==> src/rtl/div_unit_if.sv <==
// Handshake and operand/result bundle between the control unit and div_unit.
interface div_unit_if #(
  parameter int unsigned WIDTH = 32
);
  logic             div_start;
  logic [WIDTH-1:0] dividend;
  logic [WIDTH-1:0] divisor;
  logic [WIDTH-1:0] hi;
  logic [WIDTH-1:0] lo;
  logic             div_zero;
  logic             div_done;
  logic             busy;

  modport master (
    output div_start, dividend, divisor,
    input  hi, lo, div_zero, div_done, busy
  );

  modport slave (
    input  div_start, dividend, divisor,
    output hi, lo, div_zero, div_done, busy
  );
endinterface

==> src/rtl/div_unit.sv <==
// Multicycle signed restoring divider: quotient to lo, remainder to hi,
// one magnitude step per cycle, divide-by-zero reported without touching hi/lo.
module div_unit #(
  parameter int unsigned WIDTH = 32
) (
  input  logic        clk,
  input  logic        reset,
  div_unit_if.slave   bus
);

  localparam int unsigned CNT_W = $clog2(WIDTH + 1);

  typedef enum logic [1:0] {
    IDLE = 2'd0,
    CALC = 2'd1,
    DONE = 2'd2,
    ZERO = 2'd3
  } state_e;

  state_e             state_q, state_d;
  logic [CNT_W-1:0]   cnt_q, cnt_d;
  logic [WIDTH:0]     rem_q, rem_d;
  logic [WIDTH-1:0]   quo_q, quo_d;
  logic [WIDTH-1:0]   dvsr_q, dvsr_d;
  logic               neg_quo_q, neg_quo_d;
  logic               neg_rem_q, neg_rem_d;
  logic [WIDTH-1:0]   hi_q, hi_d;
  logic [WIDTH-1:0]   lo_q, lo_d;
  logic               zero_q, zero_d;
  logic               done_q, done_d;
  logic               busy_q, busy_d;

  logic [WIDTH+1:0]   shifted;
  logic [WIDTH+1:0]   trial;
  logic               start_ok;

  assign start_ok = bus.div_start && (bus.divisor != '0);

  // State register
  always_ff @(posedge clk or posedge reset) begin
    if (reset) begin
      state_q <= IDLE;
    end else begin
      state_q <= state_d;
    end
  end

  // Next-state logic
  always_comb begin
    state_d = state_q;
    case (state_q)
      IDLE: begin
        if (bus.div_start) begin
          state_d = (bus.divisor == '0) ? ZERO : CALC;
        end
      end
      CALC: begin
        if (cnt_q == CNT_W'(1)) begin
          state_d = DONE;
        end
      end
      DONE:    state_d = IDLE;
      ZERO:    state_d = IDLE;
      default: state_d = IDLE;
    endcase
  end

  // Datapath and output next values
  always_comb begin
    cnt_d     = cnt_q;
    rem_d     = rem_q;
    quo_d     = quo_q;
    dvsr_d    = dvsr_q;
    neg_quo_d = neg_quo_q;
    neg_rem_d = neg_rem_q;
    hi_d      = hi_q;
    lo_d      = lo_q;
    zero_d    = 1'b0;
    done_d    = 1'b0;
    busy_d    = (state_d != IDLE);

    // Remainder is kept below the divisor, so one extra bit of headroom gives a true sign
    shifted = {rem_q, quo_q[WIDTH-1]};
    trial   = shifted - {2'b00, dvsr_q};

    case (state_q)
      IDLE: begin
        if (start_ok) begin
          quo_d     = bus.dividend[WIDTH-1] ? -bus.dividend : bus.dividend;
          dvsr_d    = bus.divisor[WIDTH-1]  ? -bus.divisor  : bus.divisor;
          neg_quo_d = bus.dividend[WIDTH-1] ^ bus.divisor[WIDTH-1];
          neg_rem_d = bus.dividend[WIDTH-1];
          rem_d     = '0;
          cnt_d     = CNT_W'(WIDTH);
        end
      end
      CALC: begin
        if (!trial[WIDTH+1]) begin
          rem_d = trial[WIDTH:0];
          quo_d = {quo_q[WIDTH-2:0], 1'b1};
        end else begin
          rem_d = shifted[WIDTH:0];
          quo_d = {quo_q[WIDTH-2:0], 1'b0};
        end
        cnt_d = cnt_q - CNT_W'(1);
      end
      DONE: begin
        lo_d   = neg_quo_q ? -quo_q : quo_q;
        hi_d   = neg_rem_q ? -rem_q[WIDTH-1:0] : rem_q[WIDTH-1:0];
        done_d = 1'b1;
      end
      ZERO: begin
        zero_d = 1'b1;
        done_d = 1'b1;
      end
      default: ;
    endcase
  end

  // Datapath and output registers
  always_ff @(posedge clk or posedge reset) begin
    if (reset) begin
      cnt_q     <= '0;
      rem_q     <= '0;
      quo_q     <= '0;
      dvsr_q    <= '0;
      neg_quo_q <= 1'b0;
      neg_rem_q <= 1'b0;
      hi_q      <= '0;
      lo_q      <= '0;
      zero_q    <= 1'b0;
      done_q    <= 1'b0;
      busy_q    <= 1'b0;
    end else begin
      cnt_q     <= cnt_d;
      rem_q     <= rem_d;
      quo_q     <= quo_d;
      dvsr_q    <= dvsr_d;
      neg_quo_q <= neg_quo_d;
      neg_rem_q <= neg_rem_d;
      hi_q      <= hi_d;
      lo_q      <= lo_d;
      zero_q    <= zero_d;
      done_q    <= done_d;
      busy_q    <= busy_d;
    end
  end

  assign bus.hi       = hi_q;
  assign bus.lo       = lo_q;
  assign bus.div_zero = zero_q;
  assign bus.div_done = done_q;
  assign bus.busy     = busy_q;

endmodule

==> src/flat_wrapper.sv <==
// flat-port wrapper written by rule: the top's interface ports become plain ports
module div_unit_flat 
#(
  parameter int unsigned WIDTH = 32
)
  (clk, reset, bus_div_start, bus_dividend, bus_divisor, bus_hi, bus_lo, bus_div_zero, bus_div_done, bus_busy);
  div_unit_if #(.WIDTH(WIDTH)) bus_i ();
  input  logic clk;
  input  logic reset;
  input wire logic [$bits(bus_i.div_start)-1:0] bus_div_start;
  input wire logic [$bits(bus_i.dividend)-1:0] bus_dividend;
  input wire logic [$bits(bus_i.divisor)-1:0] bus_divisor;
  output wire logic [$bits(bus_i.hi)-1:0] bus_hi;
  output wire logic [$bits(bus_i.lo)-1:0] bus_lo;
  output wire logic [$bits(bus_i.div_zero)-1:0] bus_div_zero;
  output wire logic [$bits(bus_i.div_done)-1:0] bus_div_done;
  output wire logic [$bits(bus_i.busy)-1:0] bus_busy;
  assign bus_i.div_start = bus_div_start;
  assign bus_i.dividend = bus_dividend;
  assign bus_i.divisor = bus_divisor;
  assign bus_hi = bus_i.hi;
  assign bus_lo = bus_i.lo;
  assign bus_div_zero = bus_i.div_zero;
  assign bus_div_done = bus_i.div_done;
  assign bus_busy = bus_i.busy;
  div_unit #(.WIDTH(WIDTH)) u_core (.clk(clk), .reset(reset), .bus(bus_i));
endmodule
==> config.mk <==
export PLATFORM = asap7
export DESIGN_NAME = div_unit_flat
export DESIGN_NICKNAME = d
export VERILOG_FILES = /design/src/rtl/div_unit_if.sv /design/src/rtl/div_unit.sv /design/src/flat_wrapper.sv
export SDC_FILE = /design/constraint.sdc
export NUM_CORES = 1
export LEC_CHECK = 0
export BUFFER_PORTS_ARGS = -buffer_cell BUFx4_ASAP7_75t_R
export CORE_UTILIZATION = 40
export CORNER = TC
export CTS_BUF_LIST = BUFx2_ASAP7_75t_R BUFx4_ASAP7_75t_R BUFx8_ASAP7_75t_R
export CTS_CLUSTER_SIZE = 24
export DETAILED_ROUTE_END_ITERATION = 8
export MAX_ROUTING_LAYER = M5
export SYNTH_ARGS = -nofsm -noshare
export SYNTH_HDL_FRONTEND = slang
export SYNTH_SLANG_ARGS = --single-unit
==> constraint.sdc <==
# times in ps, capacitances in fF
create_clock -name clk -period 1045 [get_ports clk]
set_input_delay 156.75 -clock clk [delete_from_list [all_inputs] [get_ports clk]]
set_output_delay 156.75 -clock clk [all_outputs]
set_load 5 [all_outputs]
======== After elaboration in Yosys (flattened, before gate mapping) ========
Cells that the tools add are included.
cells by class
  add/sub/neg operators ................... 6
  eq/ne operators ......................... 5
  muxes and demuxes ....................... 18
  bitwise gates (word level) .............. 1
  reductions and logical operators ........ 9
operator list
  operator               number
  $mux W32               5
  $neg A32 Y32           4
  $mux W33               2
  $pmux W33 S2           1
  $pmux W32 S2           1
  $sub A34 B32 Y34       1
  $logic_not A32 Y1      1
  $reduce_bool A32 Y1    1
  $pmux W6 S2            1
  $eq A6 B1 Y1 const B   1
  $mux W2                3
  $mux W6                1
  $pmux W2 S3            1
  $sub A6 B1 Y6 const B  1
  $eq A2 B2 Y1 const B   2
  $reduce_and A2 Y1      2
  $reduce_bool A2 Y1     2
  $mux W1                3
  $eq A2 B1 Y1 const B   1
  $logic_not A2 Y1       1
  $ne A2 B1 Y1 const B   1
  $reduce_or A2 Y1       1
  $logic_and A1 B1 Y1    1
  $xor A1 B1 Y1          1
word-level totals
  register bits ........................... 174
  input bits .............................. 67
  output and inout port bits .............. 67
  word-level logic and storage cells ...... 51

======== Longest topological paths before layout ========
Gate-level depths: netlist of run 1.
  depth after elaboration ................. 5
  mapped depth ............................ 14

======== Worst setup path before layout of run 1 ========
OpenSTA, ideal clock, no wires.
  path kind ............................... input -> register
  from .................................... input port bus_divisor[4]
  to ...................................... register u_core.rem_q[29]
  data arrival time ....................... 635.3 ps
  path slack .............................. 391.1 ps
  stages on the path ...................... 13
  buffers on the path ..................... 3
  path through ............................ OR5x1 -> OR5x1 -> OR5x1 -> BUFx2 -> OR5x1 -> OR5x1 -> OR3x1 -> BUFx6f -> NAND2x2 -> AND2x2 -> BUFx3 -> AO32x1 -> OR2x2
on the way
  cells in the longest elaborated chain, start to end .. 4
RTL lines
  what                         line                text
  from (decl)                  flat_wrapper.sv:12  input wire logic [$bits(bus_i.divisor)-1:0] bus_divisor;
  $reduce_bool A32 Y1          div_unit.sv:37      assign start_ok = bus.div_start && (bus.divisor != '0);
  $logic_and A1 B1 Y1          div_unit.sv:37
  $ne A2 B1 Y1 (no line)       --
  $reduce_and A2 Y1 (no line)  --
  to (signal assigned)         div_unit.sv:136     rem_q <= rem_d;
  to (decl)                    div_unit.sv:22      logic [WIDTH:0] rem_q, rem_d;
No other way between the ends.
A chain may end at the register's enable or synchronous reset.

======== Final worst setup path of run 1 ========
  from .................................... input port bus_divisor[3]
  to ...................................... register u_core.dvsr_q[16]
on the way
  cells in the longest elaborated chain, start to end .. 3
  elaborated cells between the ends (all ways) .. 5
  classes of those cells .................. add/sub (1); mux (1); reduce/logical (3)
RTL lines
  what                                                                  line             text
  parallel branches: the longest is 3 deep, another holds $neg A32 Y32  --
  to (signal assigned)                                                  div_unit.sv:138  dvsr_q <= dvsr_d;
  to (decl)                                                             div_unit.sv:24   logic [WIDTH-1:0] dvsr_q, dvsr_d;
Parallel ways; which one is timed is not known.

==> results of run 1 <==
where the power goes:
part / total [mW] / internal [mW] / switching (mW)
Clock: 0.155 / 0.0655 / 0.0897
Combinational: 0.859 / 0.467 / 0.391
Sequential: 0.370 / 0.277 / 0.0926
Total: 1.38 / 0.810 / 0.574
cells in the mapped netlist (16+ instances only):
library cell and instances:
AND2x2 112, AND3x1 72, AO21x1 216, AO221x1 16, AO32x1 28, BUFx2 73, DFFASRHQNx1 174, INVx1 152
NAND2x1 77, NOR2x1 17, OA211x2 37, OA21x2 82, OAI21x1 29, OR2x2 21, OR3x1 50, XNOR2x2 145
XOR2x2 38
worst paths after layout:
| path | endpoint | slack [ps] | cells after the start | startpoint |
|---|---|---|---|---|
| min in group asynchronous | u_core.bus.hi[26] | 111 | 2 | reset |
| max | u_core.dvsr_q[16] | 228 | 10 | bus_divisor[3] |
| max in group asynchronous | u_core.bus.hi[10] | 781 | 3 | reset |
| min reg2reg | u_core.cnt_q[1] | 65 | 1 | u_core.cnt_q[1] |
| min | u_core.cnt_q[1] | 65 | 1 | u_core.cnt_q[1] |
| max reg2reg | u_core.rem_q[26] | 452 | 12 | u_core.dvsr_q[0] |
cell families after synthesis:
logic type               after synthesis  synth area share
AO/OA/AOI/OAI                        443            0.2392
XOR/XNOR                             183            0.1536
adder cells (fa/ha/maj)               16           0.01137
buffers and inverters                233           0.06677
flip-flops                           174            0.3452
other                                  1         0.0002289
AND/OR/NAND/NOR                      388            0.1836
through the flow:
stage | cells | hold WS [ps]
after floorplan | 1611 | 62.16
after global placement | 1831 | 64.77
after detailed placement | 1831 | 65.42
after CTS | 1863 | 65.37
after global routing | 1863 | 68.84
final | 1863 | 64.95
state kept, by name, summed over array words and instances, names as in the netlist, 2 cells and up:
| register | cells |
|---|---|
| u_core.bus.hi | 32 |
| u_core.bus.lo | 32 |
| u_core.cnt_q | 6 |
| u_core.dvsr_q | 32 |
| u_core.quo_q | 32 |
| u_core.rem_q | 33 |
| u_core.state_q | 2 |
critical path, stage by stage:
cell     delay [ps]
BUFx4            24
OR5x1            58
OR5x1            70
OR5x1            77
OR5x1            68
OR5x1            61
OR3x1            82
AND2x4           71
NAND2x2         115
OA21x2           54
metal layers:
layer	share of wire	routed length, um
M5	0.025	108
M7	0	0
M4	0.079	344
M6	0	0
M2	0.41	1782
M3	0.49	2118
final cells by class:
| class | count | area [um^2] | area share |
|---|---|---|---|
| Sequential cell | 174 | 65.96 | 0.3033 |
| Tie cell | 174 | 7.611 | 0.03499 |
| Inverter | 152 | 6.692 | 0.03077 |
| Multi-Input combinational cell | 1030 | 112.3 | 0.5163 |
| Tap cell | 160 | 4.666 | 0.02145 |
| Clock buffer | 17 | 2.974 | 0.01367 |
| Timing Repair Buffer | 141 | 14.33 | 0.06589 |
| Clock inverter | 15 | 2.974 | 0.01367 |
==> flow_metrics.py, run 1 <==
metrics = {
    "sta": {
        "hold_viol_final": 0,
        "rsz0062_at_grt": "false",
        "tns_ps": 0,
        "slew_headroom": 0.2454,
        "fin_skew_ps": 6.593,
        "setup_slack_ps": 227.9,
        "slew_viol_final": 0,
        "min_period_ps": 817.2,
        "post-route-period-util": 0.7820,
        "setup_viol": 0,
        "tightest_slew_ps": 241.5,
        "fmax_mhz": 1224,
    },
    "power": {
        "power_leakage_nw": 166.4,
        "power.density_nw_per_um2": 6363,
        "totalPowerFinal_mw": 1.384,
        "ir_drop_mv": 2.009,
    },
    "global_routing": {
        "track_usage": 0.1229,
        "grt_max_degree": 104,
        "gr-usage-m2": 0.2249,
        "grt-busiest-layer": "M2",
        "grt_first_pass_wirelength_mm": 6.808,
        "m4_usage": 0.02777,
        "grt_pass1_vias": 12534,
        "grt_use_m3": 0.1880,
        "grt_overflow_total": 0,
    },
    "placement": {
        "port_buffers": 133,
        "hpwl_mm": 3.135,
        "pre_cts_ws_ps": 159.4,
        "globalplace.congestion": 0.6265,
        "postPlaceCellArea_um2": 211.6,
    },
    "floorplanning": {
        "core_um2": 471.2,
        "ioPinCount": 134,
        "die_h_um": 23.85,
        "die_area_um2": 569.0,
        "row_count": 80,
        "initial_utilization": 0.4054,
        "die_x_um": 23.85,
    },
    "cts": {
        "clock_latency_ps": 72,
        "cts_hold_buf": 0,
        "h-tree-depth": 4,
        "post-cts-setup-buffers": 0,
        "cts_tree": "built",
        "cts_buffer_depth": 2,
        "cts_resized": 0,
        "cts_buffers": 17,
        "cts_sinks": 174,
        "path_clk_slew_ps": 21,
        "cts-root-buf": "BUFx8",
    },
    "routing": {
        "drc_errors": 0,
        "wl_mm": 4.353,
        "final_antenna_net_count": 0,
        "via_per_inst": 7.378,
        "drtIter0Drc": 321,
        "vias": 13746,
        "firstDrtPassIters": 4,
        "wl_per_cell_um": 2.337,
    },
    "yosys": {
        "avgSynthCellArea_um2": 0.1329,
        "synthArstFlopShare": 1.000,
        "synth.top_cell.area_share": 0.3452,
        "yosysSeqAreaShare": 0.3452,
        "yosys_warnings": 1,
        "netlist_instances": 1438,
        "syn-cell-area_um2": 191.1,
        "synth.distinct_cells": 40,
        "yosysTopAreaCell": "DFFASRHQNx1",
        "synth_seq_cells": 174,
        "synthTopCellsByArea": "DFFASRHQNx1 35%, XNOR2x2 12%, AO21x1 9.9%",
        "ys.flop_type": "DFFASRHQNx1",
    },
    "final_layout": {
        "nNetsFinal": 1758,
        "layout-drive-gt1-share": 0.3717,
        "fill_cells": 2527,
        "antennaDiodeCount": 0,
        "fin_area_um2": 217.5,
        "postLayoutCoreUtil": 0.4616,
        "final_cell_mix": "216 x AO21x1, 174 x DFFASRHQNx1, 174 x TIEHIx1, 151 x INVx1, 145 x XNOR2x2",
        "syn2layout_area_growth_pct": 13.84,
        "mostFrequentLayoutCell": "AO21x1",
    },
    "worst_setup_path": {
        "cp_data_required_time_ps": 1095,
        "crit_fanout": 53,
        "worstPathArrival_ps": 867,
        "critPathKind": "in2reg",
        "cp-start-kind": "primary input",
        "cp-end-kind": "flip-flop",
    },
    "run_status": {
        "outcome": "finished, final reports clean",
    },
    "job": {
        "maxCapViolCount": 0,
    },
    "min_path": {
        "hp-class": "reg2reg",
    },
}
Power figures use the tool's default switching activity.
==> run 2: changes to the inputs <==
- clock period: 1045 -> 730 ps (I/O delays scaled with it)
==> run 2 against run 1 <==
Effect of this change: combinational power up 43%; largest cell class unchanged; largest power group unchanged; non-clock buffer count grew 7; clock power grew 48%; register-to-register slack got worse by 320 ps; worst setup slack worse by 130 ps; clock skew fell by 0.51 ps.
==> flow_metrics.py, run 2 (synthesis gave the netlist of run 1 again) <==
metrics = {
    "power": {
        "clock_power_share": 0.115,
        "power_leakage_nw": 168.9,
        "p_int_mw": 1.166,
        "p_switching_mw": 0.8318,
        "power.density_nw_per_um2": 9126,
        "seqPwrFrac": 0.269,
        "sw_frac_of_total": 0.4164,
        "ir_drop_mv": 3.115,
        "pwr-share-comb": 0.616,
    },
    "sta": {
        "tns_ps": 0,
        "hold_viol_final": 0,
        "min_period_ps": 628.9,
        "setup_viol": 0,
        "fin_skew_ps": 6.081,
        "slew_headroom": 0.3773,
        "fmax_mhz": 1590,
        "tightest_slew_ps": 199.3,
        "whs_ps": 64.57,
        "slew_viol_final": 0,
        "rsz0062_at_grt": "false",
        "post-route-period-util": 0.8615,
    },
    "final_layout": {
        "antennaDiodeCount": 0,
        "fill_cells": 2496,
        "largest_register": "u_core.rem_q",
        "syn2layout_area_growth_pct": 14.57,
        "nNetsFinal": 1765,
        "mostFrequentLayoutCell": "AO21x1",
        "layout-drive-gt1-share": 0.3743,
        "largest_register_ffs": 33,
        "final_cell_mix": "216 x AO21x1, 174 x DFFASRHQNx1, 174 x TIEHIx1, 151 x INVx1, 145 x XNOR2x2",
    },
    "routing": {
        "wl_m3_mm": 2.147,
        "wl_mm": 4.404,
        "drc_errors": 0,
        "final_antenna_net_count": 0,
        "drtIter0Drc": 406,
        "wl_m4_um": 317,
        "wl_per_cell_um": 2.355,
        "firstDrtPassIters": 4,
        "via_per_inst": 7.420,
        "vias": 13876,
        "wl_m2_mm": 1.838,
    },
    "cts": {
        "cts_buffer_depth": 2,
        "post-cts-setup-buffers": 0,
        "clock_latency_ps": 71,
        "cts_resized": 0,
        "cts_hold_buf": 0,
        "cts_tree": "built",
        "cts_sinks": 174,
        "cts_buffers": 17,
        "h-tree-depth": 4,
        "path_clk_slew_ps": 21,
        "cts-root-buf": "BUFx8",
    },
    "worst_setup_path": {
        "path_cells": "BUFx4, OR5x1, OR5x1, OR5x1, OR5x1, OR5x1, OR3x1, AND2x4, NAND2x2, BUFx6f, OA21x2",
        "slowest_stage": "OR5x1",
        "cp_data_required_time_ps": 780,
        "cp-start-kind": "primary input",
        "crit_fanout": 35,
        "cp_common_cell": "OR5x1",
        "worstPathArrival_ps": 679,
        "slowest_delay_ps": 69,
        "critPathKind": "in2reg",
        "cp-end-kind": "flip-flop",
    },
    "global_routing": {
        "grt_overflow_total": 0,
        "grt_pass1_vias": 12842,
        "track_usage": 0.1239,
        "grt_max_degree": 120,
        "grt_first_pass_wirelength_mm": 6.838,
    },
    "placement": {
        "globalplace.congestion": 0.6412,
        "hpwl_mm": 3.176,
        "port_buffers": 133,
    },
    "floorplanning": {
        "core_um2": 471.2,
        "die_h_um": 23.85,
        "row_count": 80,
        "die_x_um": 23.85,
        "ioPinCount": 134,
        "initial_utilization": 0.4054,
        "die_area_um2": 569.0,
    },
    "min_path": {
        "hp-class": "reg2reg",
    },
    "job": {
        "maxCapViolCount": 0,
    },
    "run_status": {
        "outcome": "finished, final reports clean",
    },
}
run 2: worst max-delay path: cells and delay by family:
kind	cells	cell delay, ps
and+or+nand+nor	8	459
AOI/OAI and AO/OA	1	31
buffers and inverters	2	63
run 2: final timing paths:
path | startpoint | to | slack (ps) | depth (start not counted)
min in group asynchronous | reset | u_core.bus.hi[28] | 67 | 2
max reg2reg | u_core.dvsr_q[0] | u_core.rem_q[26] | 129 | 12
max | bus_divisor[3] | u_core.dvsr_q[15] | 101 | 11
max in group asynchronous | reset | u_core.rem_q[15] | 446 | 4
min | u_core.quo_q[19] | u_core.quo_q[20] | 65 | 1
min reg2reg | u_core.quo_q[19] | u_core.quo_q[20] | 65 | 1
run 2: layer usage:
layer	track usage	up-vias	part of all wire
M7	-	-	0
M5	0.02132	0	0.023
M1	-	5244	-
M2	0.2295	7904	0.42
M3	0.1878	634	0.49
M6	-	0	0
M4	0.02654	94	0.072
run 2: cell type report:
cell class	instances	area, um^2	share of cell area
well taps	160	4.666	0.02131
repair buffers	148	15.41	0.07041
multi-input cells	1030	112.3	0.5130
inverters	152	6.692	0.03057
clock inverters	15	3.281	0.01499
clock buffers	17	2.974	0.01359
flip-flops and latches	174	65.96	0.3013
tie cells	174	7.611	0.03477
run 2: stage by stage:
step                utilization  total power [mW]  instance area (um^2)  worst slack, ps  cells
finish                   0.4645             1.998                 218.9            101.1   1870
global route             0.4645             2.075                 218.9            94.85   1870
CTS                      0.4636             2.001                 218.5            110.9   1869
detailed placement       0.4503             1.770                 212.2            36.76   1837
global placement         0.4503             1.763                 212.2            39.68   1837
floorplan                     -             1.609                 198.6            123.4   1611
run 2: power groups by stage:
stage | clock, mW | combinational (mW) | sequential [mW]
after detailed placement | 0 | 1.23 | 0.545
after global placement | 0 | 1.22 | 0.543
final | 0.230 | 1.23 | 0.538
after global routing | 0.244 | 1.28 | 0.548
after CTS | 0.234 | 1.23 | 0.537
after floorplan | 0 | 1.11 | 0.497
==> run 3: changes to the inputs <==
- clock period: 730 -> 560 ps (I/O delays scaled with it)
==> run 3 against run 2 <==
Effect of this change: utilization rose by 0.44 points; clock power up 23%; final cell count is 1.6% higher; sequential power grew 27%; combinational power up 33%; die area stayed put.
==> flow_metrics.py, run 3 (synthesis gave the netlist of run 1 again) <==
metrics = {
    "floorplanning": {
        "ioPinCount": 134,
        "row_count": 80,
        "die_h_um": 23.85,
        "core_um2": 471.2,
        "die_area_um2": 569.0,
        "die_x_um": 23.85,
        "initial_utilization": 0.4054,
    },
    "placement": {
        "pre_cts_ws_ps": 0.0008327,
        "globalplace.congestion": 0.6235,
        "hpwl_mm": 3.278,
        "port_buffers": 133,
    },
    "routing": {
        "firstDrtPassIters": 4,
        "via_per_inst": 7.372,
        "wl_mm": 4.422,
        "drc_errors": 0,
        "final_antenna_net_count": 0,
        "drtIter0Drc": 356,
        "vias": 14006,
        "wl_per_cell_um": 2.327,
    },
    "final_layout": {
        "syn2layout_area_growth_pct": 15.64,
        "seq_area_um2": 65.96,
        "nNetsFinal": 1795,
        "multiInputGateArea_um2": 112.3,
        "mostFrequentLayoutCell": "AO21x1",
        "layout-drive-gt1-share": 0.3851,
        "final_cell_mix": "216 x AO21x1, 174 x DFFASRHQNx1, 174 x TIEHIx1, 151 x INVx1, 145 x XNOR2x2",
        "antennaDiodeCount": 0,
        "fill_cells": 2480,
        "largest_register": "u_core.rem_q",
        "largest_register_ffs": 33,
    },
    "sta": {
        "slew_viol_final": 0,
        "post-route-period-util": 0.9729,
        "fin_skew_ps": 6.235,
        "min_period_ps": 544.8,
        "tns_ps": 0,
        "hold_viol_final": 0,
        "rsz0062_at_grt": "false",
        "setup_slack_ps": 15.18,
        "setup_viol": 0,
        "slew_headroom": 0.2615,
        "fmax_mhz": 1835,
        "tightest_slew_ps": 236.3,
    },
    "power": {
        "pwr-share-comb": 0.630,
        "power.density_nw_per_um2": 11810,
        "power_leakage_nw": 173.6,
        "clock_power_share": 0.108,
        "p_int_mw": 1.538,
        "p_switching_mw": 1.070,
        "ir_drop_mv": 3.561,
        "seqPwrFrac": 0.262,
        "sw_frac_of_total": 0.4102,
    },
    "worst_setup_path": {
        "crit_fanout": 7,
        "cp-end-kind": "flip-flop",
        "r2r_cells": 10,
        "cp-start-kind": "flip-flop",
        "worstPathArrival_ps": 606,
        "critPathKind": "reg2reg",
        "cp_data_required_time_ps": 621,
    },
    "cts": {
        "post-cts-setup-buffers": 0,
        "h-tree-depth": 4,
        "cts_buffers": 17,
        "cts_resized": 0,
        "cts_tree": "built",
        "cts_hold_buf": 0,
        "cts-root-buf": "BUFx8",
        "clock_latency_ps": 69,
        "cts_sinks": 174,
        "cts_buffer_depth": 2,
        "path_clk_slew_ps": 20,
    },
    "global_routing": {
        "grt_first_pass_wirelength_mm": 6.883,
        "grt_pass1_vias": 12753,
        "grt_overflow_total": 0,
        "track_usage": 0.1231,
        "grt_max_degree": 66,
    },
    "min_path": {
        "hp-class": "in2async",
    },
    "run_status": {
        "outcome": "finished, final reports clean",
    },
    "job": {
        "maxCapViolCount": 0,
    },
}
-- run 3: power by group through the flow --
stage | logic [mW] | clock network, mW | registers (mW)
3_3_place_gp | 1.63 | 0 | 0.692
4_1_cts | 1.64 | 0.287 | 0.684
2_1_floorplan | 1.45 | 0 | 0.648
5_1_grt | 1.72 | 0.297 | 0.696
3_5_place_dp | 1.64 | 0 | 0.693
6_report | 1.64 | 0.283 | 0.684
-- run 3: metal layers --
metal	global-route usage	up-vias	routed length [um]
M1	-	5303	-
M4	0.02057	89	320
M3	0.1917	662	2170
M2	0.2287	7952	1832
M5	0.02004	0	99
M7	-	-	0
M6	-	0	0
-- run 3: worst max-delay path: stages, from the launching register on --
cell	delay (ps)
DFFASRHQNx1	82
AND5x1	62
AND5x1	56
AND5x1	59
AND3x1	49
AND4x1	46
AND3x1	45
AND4x1	46
AO21x1	28
XNOR2x2	39
AO21x1	21
-- run 3: layout make-up --
| cell class | instances | share of cell area |
|---|---|---|
| flip-flops and latches | 174 | 0.2985 |
| inverters | 152 | 0.03029 |
| tie cells | 174 | 0.03445 |
| multi-input cells | 1030 | 0.5082 |
| well taps | 160 | 0.02112 |
| clock buffers | 18 | 0.01425 |
| repair buffers | 178 | 0.08242 |
| clock inverters | 14 | 0.01069 |
-- run 3: path summary, 6_finish.rpt --
path / start / end / slack, ps
max reg2reg: u_core.quo_q[0] / u_core.bus.lo[31] / 15
min: reset / u_core.bus.div_done / 40
min in group clk: u_core.quo_q[19] / u_core.quo_q[20] / 65
max in group asynchronous: reset / u_core.bus.hi[6] / 378
max: u_core.quo_q[0] / u_core.bus.lo[31] / 15
min reg2reg: u_core.quo_q[19] / u_core.quo_q[20] / 65
-- run 3: through the flow --
stage / total power [mW] / hold slack [ps] / utilization / instance area (um^2) / instances
floorplan: 2.098 / 62.16 / - / 198.6 / 1611
global placement: 2.323 / 65.29 / 0.4572 / 215.4 / 1868
detailed placement: 2.331 / 65.82 / 0.4572 / 215.4 / 1868
CTS: 2.616 / 43.50 / 0.4689 / 220.9 / 1900
global route: 2.710 / 39.96 / 0.4689 / 220.9 / 1900
finish: 2.609 / 39.53 / 0.4689 / 220.9 / 1900
